<file path="config.mk">
export PLATFORM = asap7
export DESIGN_NAME = seq_det_ctrl_flat
export DESIGN_NICKNAME = d
export VERILOG_FILES = /design/src/rtl/seq_det_if.sv /design/src/rtl/seq_det_ctrl.sv /design/src/flat_wrapper.sv
export SDC_FILE = /design/constraint.sdc
export NUM_CORES = 1
export LEC_CHECK = 0
export ABC_AREA = 1
export ABC_CLOCK_PERIOD_IN_PS = 360
export BUFFER_PORTS_ARGS = -buffer_cell BUFx2_ASAP7_75t_R
export CORE_MARGIN = 1
export CORE_UTILIZATION = 40
export CORNER = TC
export CTS_BUF_LIST = BUFx2_ASAP7_75t_R BUFx4_ASAP7_75t_R BUFx8_ASAP7_75t_R
export DETAILED_ROUTE_END_ITERATION = 16
export SLEW_MARGIN = 20
export SYNTH_ARGS = -nofsm -noshare
export SYNTH_HDL_FRONTEND = slang
export SYNTH_SLANG_ARGS = --single-unit
</file>
<file path="constraint.sdc">
# times in ps, capacitances in fF
create_clock -name clk -period 360 [get_ports clk]
set_input_delay 0 -clock clk [delete_from_list [all_inputs] [get_ports clk]]
set_output_delay 0 -clock clk [all_outputs]
set_load 0.5 [all_outputs]
</file>
<file path="src/rtl/seq_det_if.sv">
// Control/CSR and serial-stream bundle for seq_det_ctrl.
// The master drives config, session control and the bit stream; the slave reports status.
interface seq_det_if #(
   parameter int PAT_W = 3,
   parameter int CNT_W = 8,
   parameter int TMO_W = 16
);
   logic             cfg_we;
   logic [PAT_W-1:0] cfg_pattern;
   logic [CNT_W-1:0] cfg_target;
   logic [TMO_W-1:0] cfg_timeout;
   logic             start;
   logic             abort;
   logic             signal;
   logic             signal_vld;
   logic             match;
   logic [CNT_W-1:0] match_count;
   logic             busy;
   logic             done;
   logic             timeout_flag;

   modport master (
      output cfg_we, cfg_pattern, cfg_target, cfg_timeout, start, abort, signal, signal_vld,
      input  match, match_count, busy, done, timeout_flag
   );

   modport slave (
      input  cfg_we, cfg_pattern, cfg_target, cfg_timeout, start, abort, signal, signal_vld,
      output match, match_count, busy, done, timeout_flag
   );
endinterface

</file>
<file path="src/rtl/seq_det_ctrl.sv">
// Programmable overlapping Mealy pattern detector with session control:
// arm, fill history, count matches, end on match target or cycle timeout.
module seq_det_ctrl #(
   parameter int PAT_W = 3,
   parameter int CNT_W = 8,
   parameter int TMO_W = 16
) (
   input  logic       clk,
   input  logic       rst,
   seq_det_if.slave   bus
);
   localparam int FILL_W = $clog2(PAT_W);
   localparam logic [FILL_W-1:0] FILL_LAST = FILL_W'(PAT_W - 2);
   localparam logic [CNT_W:0]    CNT_ONE   = (CNT_W+1)'(1);

   typedef enum logic [1:0] {IDLE, ARMED, DETECT, DONE} state_t;

   typedef struct packed {
      logic [PAT_W-1:0] pattern;
      logic [CNT_W-1:0] target;
      logic [TMO_W-1:0] timeout;
   } cfg_t;

   state_t            state_q, state_d;
   cfg_t              cfg_q, cfg_d;
   // Session copy: a start taken alongside cfg_we runs on the config held before that write.
   cfg_t              sess_q, sess_d;
   logic [PAT_W-2:0]  hist_q, hist_d;
   logic [FILL_W-1:0] fill_q, fill_d;
   logic [TMO_W-1:0]  cyc_q, cyc_d;
   logic [CNT_W-1:0]  cnt_q, cnt_d;
   logic              done_q, done_d;
   logic              tmo_q, tmo_d;

   logic [PAT_W-1:0]  win;
   logic              match_c;
   logic              tgt_hit;
   logic              tmo_hit;

   always_ff @(posedge clk) begin
      if (rst) begin
         state_q <= IDLE;
         cfg_q   <= '0;
         sess_q  <= '0;
         hist_q  <= '0;
         fill_q  <= '0;
         cyc_q   <= '0;
         cnt_q   <= '0;
         done_q  <= 1'b0;
         tmo_q   <= 1'b0;
      end else begin
         state_q <= state_d;
         cfg_q   <= cfg_d;
         sess_q  <= sess_d;
         hist_q  <= hist_d;
         fill_q  <= fill_d;
         cyc_q   <= cyc_d;
         cnt_q   <= cnt_d;
         done_q  <= done_d;
         tmo_q   <= tmo_d;
      end
   end

   always_comb begin
      state_d = state_q;
      cfg_d   = cfg_q;
      sess_d  = sess_q;
      hist_d  = hist_q;
      fill_d  = fill_q;
      cyc_d   = cyc_q;
      cnt_d   = cnt_q;
      done_d  = done_q;
      tmo_d   = tmo_q;
      win     = {hist_q, bus.signal};
      match_c = 1'b0;
      tgt_hit = 1'b0;
      tmo_hit = 1'b0;

      case (state_q)
         IDLE, DONE: begin
            if (bus.cfg_we) begin
               cfg_d.pattern = bus.cfg_pattern;
               cfg_d.target  = bus.cfg_target;
               cfg_d.timeout = bus.cfg_timeout;
            end
            if (bus.abort) begin
               state_d = IDLE;
               done_d  = 1'b0;
               tmo_d   = 1'b0;
            end else if (bus.start) begin
               state_d = ARMED;
               sess_d  = cfg_q;
               hist_d  = '0;
               fill_d  = '0;
               cyc_d   = '0;
               cnt_d   = '0;
               done_d  = 1'b0;
               tmo_d   = 1'b0;
            end
         end

         ARMED, DETECT: begin
            cyc_d   = cyc_q + TMO_W'(1);
            tmo_hit = (sess_q.timeout != '0) && (cyc_q == sess_q.timeout - TMO_W'(1));
            if (bus.signal_vld) begin
               hist_d = win[PAT_W-2:0];
               if (state_q == ARMED) begin
                  fill_d = fill_q + FILL_W'(1);
                  if (fill_q == FILL_LAST) state_d = DETECT;
               end else if (win == sess_q.pattern) begin
                  // History is never cleared on a hit, so overlapping matches are seen.
                  match_c = !rst;
                  cnt_d   = (cnt_q == '1) ? cnt_q : cnt_q + CNT_W'(1);
                  tgt_hit = (sess_q.target != '0) &&
                            (({1'b0, cnt_q} + CNT_ONE) == {1'b0, sess_q.target});
               end
            end
            if (bus.abort) begin
               state_d = IDLE;
            end else if (tgt_hit) begin
               state_d = DONE;
               done_d  = 1'b1;
            end else if (tmo_hit) begin
               state_d = DONE;
               tmo_d   = 1'b1;
            end
         end

         default: state_d = IDLE;
      endcase
   end

   assign bus.match        = match_c;
   assign bus.match_count  = cnt_q;
   assign bus.busy         = (state_q == ARMED) || (state_q == DETECT);
   assign bus.done         = done_q;
   assign bus.timeout_flag = tmo_q;
endmodule

</file>
<file path="src/flat_wrapper.sv">
// flat-port wrapper written by rule: the top's interface ports become plain ports
module seq_det_ctrl_flat 
#(
   parameter int PAT_W = 3,
   parameter int CNT_W = 8,
   parameter int TMO_W = 16
)
  (clk, rst, bus_cfg_we, bus_cfg_pattern, bus_cfg_target, bus_cfg_timeout, bus_start, bus_abort, bus_signal, bus_signal_vld, bus_match, bus_match_count, bus_busy, bus_done, bus_timeout_flag);
  seq_det_if #(.PAT_W(PAT_W), .CNT_W(CNT_W), .TMO_W(TMO_W)) bus_i ();
  input  logic clk;
  input  logic rst;
  input wire logic [$bits(bus_i.cfg_we)-1:0] bus_cfg_we;
  input wire logic [$bits(bus_i.cfg_pattern)-1:0] bus_cfg_pattern;
  input wire logic [$bits(bus_i.cfg_target)-1:0] bus_cfg_target;
  input wire logic [$bits(bus_i.cfg_timeout)-1:0] bus_cfg_timeout;
  input wire logic [$bits(bus_i.start)-1:0] bus_start;
  input wire logic [$bits(bus_i.abort)-1:0] bus_abort;
  input wire logic [$bits(bus_i.signal)-1:0] bus_signal;
  input wire logic [$bits(bus_i.signal_vld)-1:0] bus_signal_vld;
  output wire logic [$bits(bus_i.match)-1:0] bus_match;
  output wire logic [$bits(bus_i.match_count)-1:0] bus_match_count;
  output wire logic [$bits(bus_i.busy)-1:0] bus_busy;
  output wire logic [$bits(bus_i.done)-1:0] bus_done;
  output wire logic [$bits(bus_i.timeout_flag)-1:0] bus_timeout_flag;
  assign bus_i.cfg_we = bus_cfg_we;
  assign bus_i.cfg_pattern = bus_cfg_pattern;
  assign bus_i.cfg_target = bus_cfg_target;
  assign bus_i.cfg_timeout = bus_cfg_timeout;
  assign bus_i.start = bus_start;
  assign bus_i.abort = bus_abort;
  assign bus_i.signal = bus_signal;
  assign bus_i.signal_vld = bus_signal_vld;
  assign bus_match = bus_i.match;
  assign bus_match_count = bus_i.match_count;
  assign bus_busy = bus_i.busy;
  assign bus_done = bus_i.done;
  assign bus_timeout_flag = bus_i.timeout_flag;
  seq_det_ctrl #(.PAT_W(PAT_W), .CNT_W(CNT_W), .TMO_W(TMO_W)) u_core (.clk(clk), .rst(rst), .bus(bus_i));
endmodule
</file>
# Word-level counts from Yosys, hierarchy flattened

Index checks and enable logic that the tools add are counted.

Bits in registers: 86
Bits of input ports: 34
Output and inout bits: 12
Logic and storage cells: 103

$add $sub $neg: 5
Equality and inequality tests: 23
Mux-type cells: 43
Bitwise logic cells: 1
Reduce and logical (&&, ||, !) cells: 18

Operator list:

| cell                                                                   | count |
|---|---|
| 8-bit two-way mux                                                      | 6 |
| 16-bit two-way mux                                                     | 2 |
| 16-bit one-hot mux with 2 select lines                                 | 1 |
| 2-bit two-way mux                                                      | 13 |
| 16-bit by 1-bit adder with 16-bit output (second input constant)       | 1 |
| 16-bit equality test                                                   | 1 |
| 8-bit one-hot mux with 2 select lines                                  | 1 |
| 16-bit nonzero test                                                    | 1 |
| 16-bit by 1-bit subtractor with 16-bit output (second input constant)  | 1 |
| 1-bit two-way mux                                                      | 15 |
| 2-bit != test (second input constant)                                  | 7 |
| 2-bit one-hot mux with 2 select lines                                  | 3 |
| 4-bit AND reduction                                                    | 3 |
| 5-bit by 2-bit != test with 1-bit output (second input constant)       | 2 |
| 8-bit by 1-bit adder with 9-bit output (second input constant)         | 1 |
| 9-bit by 8-bit equality test with 1-bit output                         | 1 |
| 3-bit AND reduction                                                    | 3 |
| 8-bit by 1-bit adder with 8-bit output (second input constant)         | 1 |
| 8-bit equality test (second input constant)                            | 1 |
| 2-bit by 1-bit != test with 1-bit output (second input constant)       | 4 |
| 8-bit nonzero test                                                     | 1 |
| 6-bit AND reduction                                                    | 1 |
| 5-bit by 3-bit != test with 1-bit output (second input constant)       | 1 |
| 2-bit by 1-bit equality test with 1-bit output (second input constant) | 2 |
| 12 further kinds                                                       | 17 |

# Depth between registers and ports, before layout

Gate-level depths: netlist of run 1.

Word-level depth: 10
Gate-level depth with buffers: 13
Mapped depth without buffers: 13

# Least setup slack after synthesis of run 1

No wires, ideal clock.

Kind: register to register
Start: reg u_core.sess_q[3] (netlist name)
End: reg u_core.state_q[0]
Setup time: 20.3 ps
Arrival time: 303.9 ps
Data required time: 339.7 ps
Slack: 35.8 ps
Stages on the path, launching flop included: 13
Buffers on the path: 0
Period minus slack after synthesis: 324.2 ps
Cells stage by stage: DFFHQNx1 NAND2x1 NOR2x2 NAND2x2 AOI21x1 NAND2x1 NAND2x1 NOR3x1 NAND2x1 OAI21x1 OAI21x1 AND2x4 NOR2x2

Word-level cells in the longest chain between the ends: 7
Elaborated cells on any way between the ends: 12
Those cells by class: add/sub (1); eq/ne (4); mux (4); reduce/logical (3)

Ends and longest elaborated chain:

| element                                       | RTL line            | source |
|---|---|---|
| start: declaration                            | seq_det_ctrl.sv:27  | `cfg_t sess_q, sess_d;` |
| start signal: assignment                      | seq_det_ctrl.sv:54  | `sess_q <= sess_d;` |
| 16-bit by 1-bit subtractor with 16-bit output | seq_det_ctrl.sv:104 | `tmo_hit = (sess_q.timeout != '0) && (cyc_q == sess_q.timeout - TMO_W'(1));` |
| 16-bit equality test                          | seq_det_ctrl.sv:104 |  |
| 1-bit logical AND *                           | seq_det_ctrl.sv:104 |  |
| 2-bit two-way mux                             | seq_det_ctrl.sv:123 | `end else if (tmo_hit) begin` |
| 2-bit two-way mux                             | seq_det_ctrl.sv:120 | `end else if (tgt_hit) begin` |
| 2-bit two-way mux                             | seq_det_ctrl.sv:118 | `if (bus.abort) begin` |
| 2-bit one-hot mux with 2 select lines         | seq_det_ctrl.sv:79  | `case (state_q)` |
| end signal: assignment                        | seq_det_ctrl.sv:52  | `state_q <= state_d;` |
| end: declaration                              | seq_det_ctrl.sv:24  | `state_t state_q, state_d;` |

Every way passes the cells marked *; elsewhere a longest branch is shown, timed or not.
A chain may end at the register's enable or synchronous reset.

# Final worst setup path of run 1

Start: reg u_core.sess_q[1] (netlist name)
End: reg u_core.state_q[0]

Same word-level chain as after synthesis.

==> reports/results.ini, run 1 <==
[placed_design]
placed_cell_area_um2=81.0
io_buffers=45
hpwl_um=989
place_congestion=0.548

[drt]
viasPerCell=6.03
top_layer=M5
drt_iter0_drc=102
ant_nets=0
routedWlPerCell_um=1.63
drt_pre_antenna_iters=4
m4WireLength_um=80
routed_wirelength_um=1350
vias=5004
wl_m3_um=609
wl_m2_um=627
route.detailed.drc=0

[layout]
stdcell_area_um2=88.3
fin_nets=759
diodes=0
drive_above_1_share_pct=40.4
syn2layout_area_growth_pct=17.4

[critical_path]
setup.worst_path.end=u_core.state_q[0]
cp-start-kind=register
path_cells=NAND2x2, NOR2x2, NAND2x2, XOR2x1, XOR2x1, NOR3x1, NAND2x1, OAI21x1, OAI21x1, OAI21x1, NOR2x2
cp_slowest_cell=DFFHQNx1
regToRegStartpoint=u_core.sess_q[1]
crit_family=simple AND/OR/NAND/NOR gates
crit_fanout=7
path_class=reg -> reg
rr_worst_depth=11
regToRegEndpoint=u_core.state_q[0]
crit_top_cell=OAI21x1
crit_start=u_core.sess_q[1]
cp-end-kind=register
arrival_ps=393
reg2reg_slack_ps=19
critPathBufInv=0
slowest_delay_ps=72
required_ps=412
cp.depth=11

[yosys]
ys_warn_count=1
synth_most_common_cell=INVx1
netlist_top_cells_area=DFFHQNx1 (33%), NOR2x1 (7.2%), NAND2x1 (6.5%), XOR2x2 (6.4%), AO21x1 (5.6%)
async_reset_ff_share_pct=0
synth.distinct_cells=34
syn_inst=603
syn-num-nets=637
yosys.area.top_type=DFFHQNx1
ys_ff_latch=86
synth_area_per_cell_um2=0.125
synth-main-ff-cell=DFFHQNx1
synth.cell_area_um2=75.2
synthTopCellsByCount=INVx1 (89), DFFHQNx1 (86), NOR2x1 (62)
yosysTopAreaCellShare_pct=33.3
yosysSeqAreaShare_pct=33.3

[timing]
final_max_slew_viol_count=0
min_period_ps=341
maxSlewHeadroom_pct=59.6
setup_violations=0
clock_skew_ps=5.10
rsz0062_at_grt=no
setup-tns-final_ps=0
fin_crit_sh_pct=94.7
max_freq_mhz=2930
tightest_slew_ps=129
final_hold_viol_count=0

[pwr]
p_int_uw=524
max-vdd-ir-drop_mv=2.53
clockPowerShare_pct=21.3
powerDensity_nw_per_um2=9160
power_frac_comb_pct=36.8
swShare_pct=35.1
power_leakage_uw=0.0742
seq_power_share_pct=41.8
p_switching_uw=284

[flow_run]
cap_viol_max_count=0

[die]
die_w_um=15.7
start_util_pct=40.8
placementRows=50
core-area_um2=184
die_area_um2=247
boundaryPins=46
die_h_um=15.7

[clock_tree]
cts_setup_buffers=0
cts_buffers=9
htreeDepth=3
cts-root-buf=BUFx4
clkLatencyLatePin_ps=66
cts_tree=built
clockBufferDepth=2
clock-sinks=86
ctsHoldBuffers=72
path_clk_slew_ps=27
cts-resized-gates=0

[status]
status=complete, no violations

[grt]
overflow=0
first_global_vias=4890
grt_start_max_net_pins=55
grt_first_pass_wirelength_um=2270
gr-usage-all-layers_pct=7.08

[worst_hold_path]
worstHoldPathType=in -> reg

==> cells by family (layout without fill, tap and decap cells) <==
group                     Yosys count  after routing  share of synthesized area (%)
DFF                                86             86                           33.3
buffers and inverters             119            246                           8.30
xor gates and xnor gates           44             44                           9.48
AOI/OAI and AO/OA                 153            153                           21.5
and+or+nand+nor                   201            201                           27.4
==> flip-flops by register name, indices dropped and copies added, names as in the netlist <==
signal                   count
u_core.cfg_q                27
u_core.sess_q               27
u_core.cyc_q                16
u_core.bus.match_count       8
u_core.fill_q                2
u_core.hist_q                2
u_core.state_q               2
u_core.bus.done              1
u_core.bus.timeout_flag      1
==> routing by layer <==
metal,vias to the layer above,global-route usage [%]
M1,2159,-
M2,2656,17.9
M3,163,13.0
M4,26,1.59
M5,0,2.20
M6,0,0
M7,-,0
==> power groups by stage <==
stage | Clock [µW] | Combinational, µW | Sequential (µW)
floorplan | 0 | 248 | 350
global placement | 0 | 280 | 351
detailed placement | 0 | 282 | 351
CTS | 176 | 299 | 338
global route | 185 | 314 | 340
finish | 173 | 298 | 338
==> per-stage QoR <==
stage | setup slack (ps) | total power (µW) | cells | util (%) | hold slack [ps]
6_report | 19.2 | 809 | 830 | 47.9 | 3.24
3_5_place_dp | 19.1 | 633 | 740 | 43.9 | 41.5
5_1_grt | 2.33 | 838 | 830 | 47.9 | 0.0389
4_1_cts | 18.3 | 813 | 828 | 47.8 | 0.0152
3_3_place_gp | 26.2 | 630 | 740 | 43.9 | 41.5
2_1_floorplan | 35.8 | 597 | 603 | - | 15.9
==> area by class of cell <==
class | instances | area (µm²)
Fill cell | 942 | 96.1
Multi-Input combinational cell | 398 | 43.9
Sequential cell | 86 | 25.1
Timing Repair Buffer | 136 | 10.3
Inverter | 94 | 4.26
Tap cell | 100 | 2.92
Clock buffer | 11 | 1.17
Clock inverter | 5 | 0.714
==> layout by cell type, fill, tap and decap left out, types with 2 or more instances in the layout <==
master / instances
DFFHQNx1: 86
OA21x2: 26
NAND2x2: 9
BUFx2: 120
AOI21x1: 32
XOR2x2: 30
XNOR2x2: 9
INVx2: 3
OA211x2: 28
XNOR2x1: 2
AO21x1: 48
AO22x1: 2
AND2x2: 23
OAI21x1: 13
OR3x1: 3
AND3x1: 12
INVx1: 89
BUFx6f: 2
INVx5: 2
NAND3x1: 18
INVx6: 2
XOR2x1: 3
BUFx3: 15
NAND2x1: 56
AO32x1: 2
NOR2x2: 9
BUFx4: 9
NOR3x1: 5
INVx3: 2
NOR2x1: 62
==> worst min path at each step <==
stage | startpoint | to | slack (ps) | cells past startpoint
final | bus_abort | u_core.state_q[1] | 3 | 6
after global routing | bus_cfg_timeout[14] | u_core.cfg_q[14] | 0.04 | 5
after CTS | bus_cfg_timeout[12] | u_core.cfg_q[12] | 0.02 | 5
after detailed placement | bus_cfg_timeout[1] | u_core.cfg_q[1] | 42 | 3
after global placement | bus_cfg_timeout[13] | u_core.cfg_q[13] | 41 | 3
after floorplan | bus_abort | u_core.state_q[0] | 16 | 3
==> worst min-delay path, cell delays in order <==
cell	delay [ps]
BUFx2	13
BUFx2	20
INVx1	10
AND2x2	23
OAI21x1	8
AOI21x1	9
Note: power is estimated with default switching activity, not from simulation.
==> run 2, diff against run 1 <==
- ABC_AREA: 1 -> not set
==> reports/results.ini, run 2 <==
[layout]
syn2layout_area_growth_pct=21.1
fin_util_pct=49.2
final_cell_mix=BUFx2 (140), DFFHQNx1 (86), INVx1 (60)
fin_nets=709
top_regs=u_core.cfg_q (27), u_core.sess_q (27), u_core.cyc_q (16)
drive_above_1_share_pct=46.6
layout_commonest_cell=BUFx2
final-instance-count-excl-fill=776
diodes=0

[critical_path]
slowest_delay_ps=69
crit_start=u_core.state_q[1]
cp_slowest_cell=DFFHQNx1
path_cells=XNOR2x1, BUFx6f, INVx1, OR3x1, BUFx3, NAND2x1, OA22x2, BUFx2, NOR2x1, BUFx2
required_ps=425
rr_worst_depth=10
arrival_ps=406
cp-start-kind=register
crit_fanout=31
crit_top_cell=BUFx2
path_class=reg -> reg
regToRegEndpoint=u_core.hist_q[0]
reg2reg_slack_ps=19
cp-end-kind=register
regToRegStartpoint=u_core.state_q[1]

[drt]
drt_iter0_drc=121
viasPerCell=6.59
vias=5112
route.detailed.drc=0
routedWlPerCell_um=1.68
ant_nets=0
routed_wirelength_um=1310
drt_pre_antenna_iters=4

[grt]
grtUsagem3_pct=13.5
use_m4_pct=1.74
overflow=0
gr-max-usage-layer=M2
grtUsagem2_pct=17.7
grt_first_pass_wirelength_um=2160
grt_start_max_net_pins=72
gr-usage-all-layers_pct=7.22
first_global_vias=4805

[clock_tree]
htreeDepth=3
clockBufferDepth=2
clock-sinks=86
cts_buffers=9
cts-root-buf=BUFx4
clkLatencyLatePin_ps=65
path_clk_slew_ps=26
cts_tree=built
cts_setup_buffers=0

[die]
start_util_pct=40.6
placementRows=48
boundaryPins=46
core-area_um2=169
die_w_um=15.1
die_area_um2=228
die_h_um=15.1

[yosys]
async_reset_ff_share_pct=0
ys_warn_count=1
synth_most_common_cell=DFFHQNx1
syn-num-nets=566
ys_ff_latch=86
synth.cell_area_um2=68.5
synth-main-ff-cell=DFFHQNx1
synth_simple_gate_area_share_pct=24.8
synth_fa_ha_area_share_pct=0.192
synth_xor_xnor_area_share_pct=8.45
yosys.area.top_type=DFFHQNx1
netlist_top_cells_area=DFFHQNx1 (37%), OA211x2 (9.9%), NAND2x1 (7.4%), XNOR2x2 (5.2%), AO21x1 (4.3%)
yosysSeqAreaShare_pct=36.6
synth.distinct_cells=37
syn_inst=532
yosysTopAreaCellShare_pct=36.6
synth_comb_area_leader=simple AND/OR/NAND/NOR gates
synth-compound-area-share_pct=22.3
synth_area_per_cell_um2=0.129
synthTopCellsByCount=DFFHQNx1 (86), INVx1 (61), NAND2x1 (58), OA211x2 (58), AO21x1 (34)

[timing]
tightest_slew_ps=102
maxSlewHeadroom_pct=68.0
fin_crit_sh_pct=94.6
setup_violations=0
clock_skew_ps=4.28
rsz0062_at_grt=no
max_freq_mhz=2930
final_hold_viol_count=0
fin_ws_ps=19.3
min_period_ps=341
final_max_slew_viol_count=0
setup-tns-final_ps=0

[worst_hold_path]
worstHoldPathType=in -> reg
hold_end=u_core.hist_q[1]
hold_start=bus_signal_vld
min_path_cells=5

[pwr]
power_leakage_uw=0.0747
max-vdd-ir-drop_mv=2.33
powerDensity_nw_per_um2=8100

[placed_design]
place_congestion=0.547
hpwl_um=916
io_buffers=45
dp_cells=666
place_ws_ps=22.2

[flow_run]
cap_viol_max_count=0

[status]
status=complete, no violations

[run 2: cell count changes after synthesis, sizes merged, moves of 9 or more]
cell / delta
OR4: +9
XOR2: -20
AO21: -13
INV: -33
AND4: +18
NAND3: -16
OA211: +30
NOR2: -50
OAI21: -9
AND2: -13
XNOR2: +12
OR3: +19
AOI21: -20
[run 2: logic make-up after synthesis]
family	Yosys count
DFF	86
and+or+nand+nor	178
AOI/OAI and AO/OA	138
buffers and inverters	93
adders and majority gates	1
xor gates and xnor gates	36
[run 2: per-layer routing]
| layer | wire (µm) | share of wire [%] |
|---|---|---|
| M2 | 598 | 46 |
| M6 | 0 | 0 |
| M5 | 33 | 2.5 |
| M4 | 78 | 6.0 |
| M3 | 595 | 46 |
| M7 | 0 | 0 |
[run 2: worst max path at each step]
stage | depth (start not counted) | slack [ps] | endpoint
3_5_place_dp | 7 | 22 | u_core.bus.timeout_flag
5_1_grt | 10 | 8 | u_core.hist_q[0]
6_report | 10 | 19 | u_core.hist_q[0]
2_1_floorplan | 7 | 24 | u_core.cyc_q[13]
3_3_place_gp | 7 | 27 | u_core.bus.timeout_flag
4_1_cts | 10 | 17 | u_core.hist_q[0]
[run 2: worst max-delay path: cells and delay by family (launching register included)]
kind            cells  cell delay [ps]
compound gates      1               29
buf+inv             5              128
simple gates        3               76
flops               1               69
xor+xnor            1               35
[run 2: metrics by stage]
step | power (µW) | instance area, µm² | hold slack, ps
after floorplan | 467 | 68.5 | 17.5
after global placement | 488 | 74.4 | 35.6
after detailed placement | 489 | 74.4 | 35.9
after CTS | 675 | 83.0 | 2.86
after global routing | 693 | 83.0 | 3.48
final | 672 | 83.0 | 4.99
[run 2: what timing repair did]
action,4_1_cts,5_1_grt
resized for setup,0,0
endpoints found under the setup margin,0,0
hold endpoints to repair,46,0
hold buffers,94,0
[run 2: power by group]
part,total [µW],switching [µW],internal (µW)
Combinational,176,76.0,100
Sequential,322,15.2,307
Clock,174,101,72.3
Total,672,193,480
[run 2: layout make-up]
type / count / area [µm²]
Clock inverter: 4 / 0.365
Clock buffer: 12 / 1.34
Fill cell: 882 / 85.7
Sequential cell: 86 / 25.1
Inverter: 61 / 2.68
Multi-Input combinational cell: 353 / 38.2
Timing Repair Buffer: 164 / 12.5
Tap cell: 96 / 2.80
==> run 3, diff against run 2 <==
--- a/config.mk
+++ b/config.mk
@@ -9,2 +9,3 @@
 export BUFFER_PORTS_ARGS = -buffer_cell BUFx2_ASAP7_75t_R
+export CORE_ASPECT_RATIO = 1.25
 export CORE_MARGIN = 1
==> constraint.sdc (replaced) <==
# times in ps, capacitances in fF
create_clock -name clk -period 360 [get_ports clk]
set_input_delay 36 -clock clk [delete_from_list [all_inputs] [get_ports clk]]
set_output_delay 36 -clock clk [all_outputs]
set_load 0.5 [all_outputs]
==> reports/results.ini, run 3 (synthesis results as in run 2) <==
[clock_tree]
htreeDepth=3
path_clk_slew_ps=28
cts_setup_buffers=0
cts-resized-gates=0
clkLatencyLatePin_ps=66
clock-sinks=86
cts_buffers=9
cts_tree=built
clockBufferDepth=2
cts-root-buf=BUFx4

[grt]
use_m4_pct=1.56
grt_first_pass_wirelength_um=2070
overflow=0
gr-max-usage-layer=M2
grtUsagem3_pct=13.4
gr-usage-all-layers_pct=6.81
grt_start_max_net_pins=43
first_global_vias=4487
grtUsagem2_pct=16.3

[die]
die_h_um=16.6
placementRows=53
die_area_um2=228
core-area_um2=167
die_w_um=13.7
start_util_pct=41.0
boundaryPins=46

[placed_design]
io_buffers=45
placed_cell_area_um2=74.5
place_ws_ps=21.3
hpwl_um=916
place_congestion=0.568

[layout]
fin_util_pct=47.0
multi_input_area_um2=38.2
syn2layout_area_growth_pct=14.5
layout_commonest_cell=DFFHQNx1
diodes=0
drive_above_1_share_pct=40.6
regArea_um2=25.1
top_regs=u_core.cfg_q (27), u_core.sess_q (27), u_core.cyc_q (16)
stdcell_area_um2=78.5
final_cell_mix=DFFHQNx1 (86), BUFx2 (72), INVx1 (60)
fin_nets=640
n_fill_cell=862

[critical_path]
cp-start-kind=register
reg2reg_slack_ps=20
path_cells=AND5x2, AND4x1, XNOR2x2, AND5x1, AND5x2, OA211x2, OA21x2
crit_top_cell=AND5x2
rr_worst_depth=7
required_ps=414
path_class=reg -> reg
regToRegStartpoint=u_core.sess_q[4]
arrival_ps=393
cp-end-kind=register
cp_slowest_cell=DFFHQNx1
crit_fanout=8
slowest_delay_ps=67
regToRegEndpoint=u_core.bus.timeout_flag

[worst_hold_path]
hold_end=u_core.hist_q[0]
hold_start=bus_signal
min_path_cells=4
worstHoldPathType=in -> reg

[timing]
fin_crit_sh_pct=94.3
min_period_ps=340
final_hold_viol_count=0
hold_slack_ps=6.13
fin_ws_ps=20.4
rsz0062_at_grt=no
setup-tns-final_ps=0
setup_violations=0
max_freq_mhz=2940
maxSlewHeadroom_pct=68.7
final_max_slew_viol_count=0
clock_skew_ps=4.88
tightest_slew_ps=100

[drt]
wl_m2_um=567
routedWlPerCell_um=1.74
route.detailed.drc=0
drt_pre_antenna_iters=4
drt_iter0_drc=118
routed_wirelength_um=1250
viasPerCell=6.64
wl_m3_um=585
ant_nets=0
vias=4760
m4WireLength_um=68

[pwr]
max-vdd-ir-drop_mv=3.19
power_leakage_uw=0.0689
powerDensity_nw_per_um2=8270

[flow_run]
cap_viol_max_count=0

[status]
status=complete, no violations

-- run 3: cell types whose count changed in the layout (fill, tap and decap cells not counted), moves of 2 or more --
cell	previous run	this run
INVx6	0	2
BUFx2	140	72
BUFx8	2	0
INVx5	2	0
-- run 3: layout make-up --
| class | count | share of cell area, % |
|---|---|---|
| multi-input combinational | 353 | 48.7 |
| clock inverter | 7 | 1.41 |
| inverter | 61 | 3.42 |
| timing repair buffer | 95 | 9.40 |
| clock buffer | 9 | 1.17 |
| sequential | 86 | 32.0 |
| tap | 106 | 3.94 |
-- run 3: where the power goes --
| group | internal [µW] | leakage (µW) | switching (µW) |
|---|---|---|---|
| sequential | 307 | 0.0192 | 14.9 |
| combinational | 86.8 | 0.0478 | 71.5 |
| clock | 57.0 | 0.00190 | 112 |
| total | 451 | 0.0689 | 198 |
-- run 3: how the worst max path moves through the flow --
stage                                 from                       to  slack (ps)  cells past startpoint
after detailed placement  u_core.sess_q[4]  u_core.bus.timeout_flag          21                      7
final                     u_core.sess_q[4]  u_core.bus.timeout_flag          20                      7
after global routing      u_core.sess_q[4]  u_core.bus.timeout_flag          12                      7
after floorplan            u_core.cyc_q[1]         u_core.cyc_q[13]          24                      7
after CTS                 u_core.sess_q[4]  u_core.bus.timeout_flag          20                      7
after global placement    u_core.sess_q[4]  u_core.bus.timeout_flag          27                      7
-- run 3: routing by layer --
metal | vias up | share of wire [%]
M1 | 1993 | -
M2 | 2560 | 45
M3 | 180 | 47
M4 | 27 | 5.4
M5 | 0 | 2.2
M6 | 0 | 0
M7 | - | 0
-- run 3: repair_timing --
action,CTS,global route
setup endpoints to repair,0,0
hold buffers,27,0
hold endpoints to repair,27,0
-- run 3: worst max-delay path, delay by kind of cell (launching register included) --
family           cells  cell delay (ps)
AO/OA/AOI/OAI        2               50
XOR/XNOR             1               27
flip-flops           1               67
AND/OR/NAND/NOR      4              182
-- run 3: per-stage QoR --
stage	total power [µW]	instances
floorplan	467	532
global placement	487	674
detailed placement	488	674
CTS	653	717
global route	669	717
finish	649	717
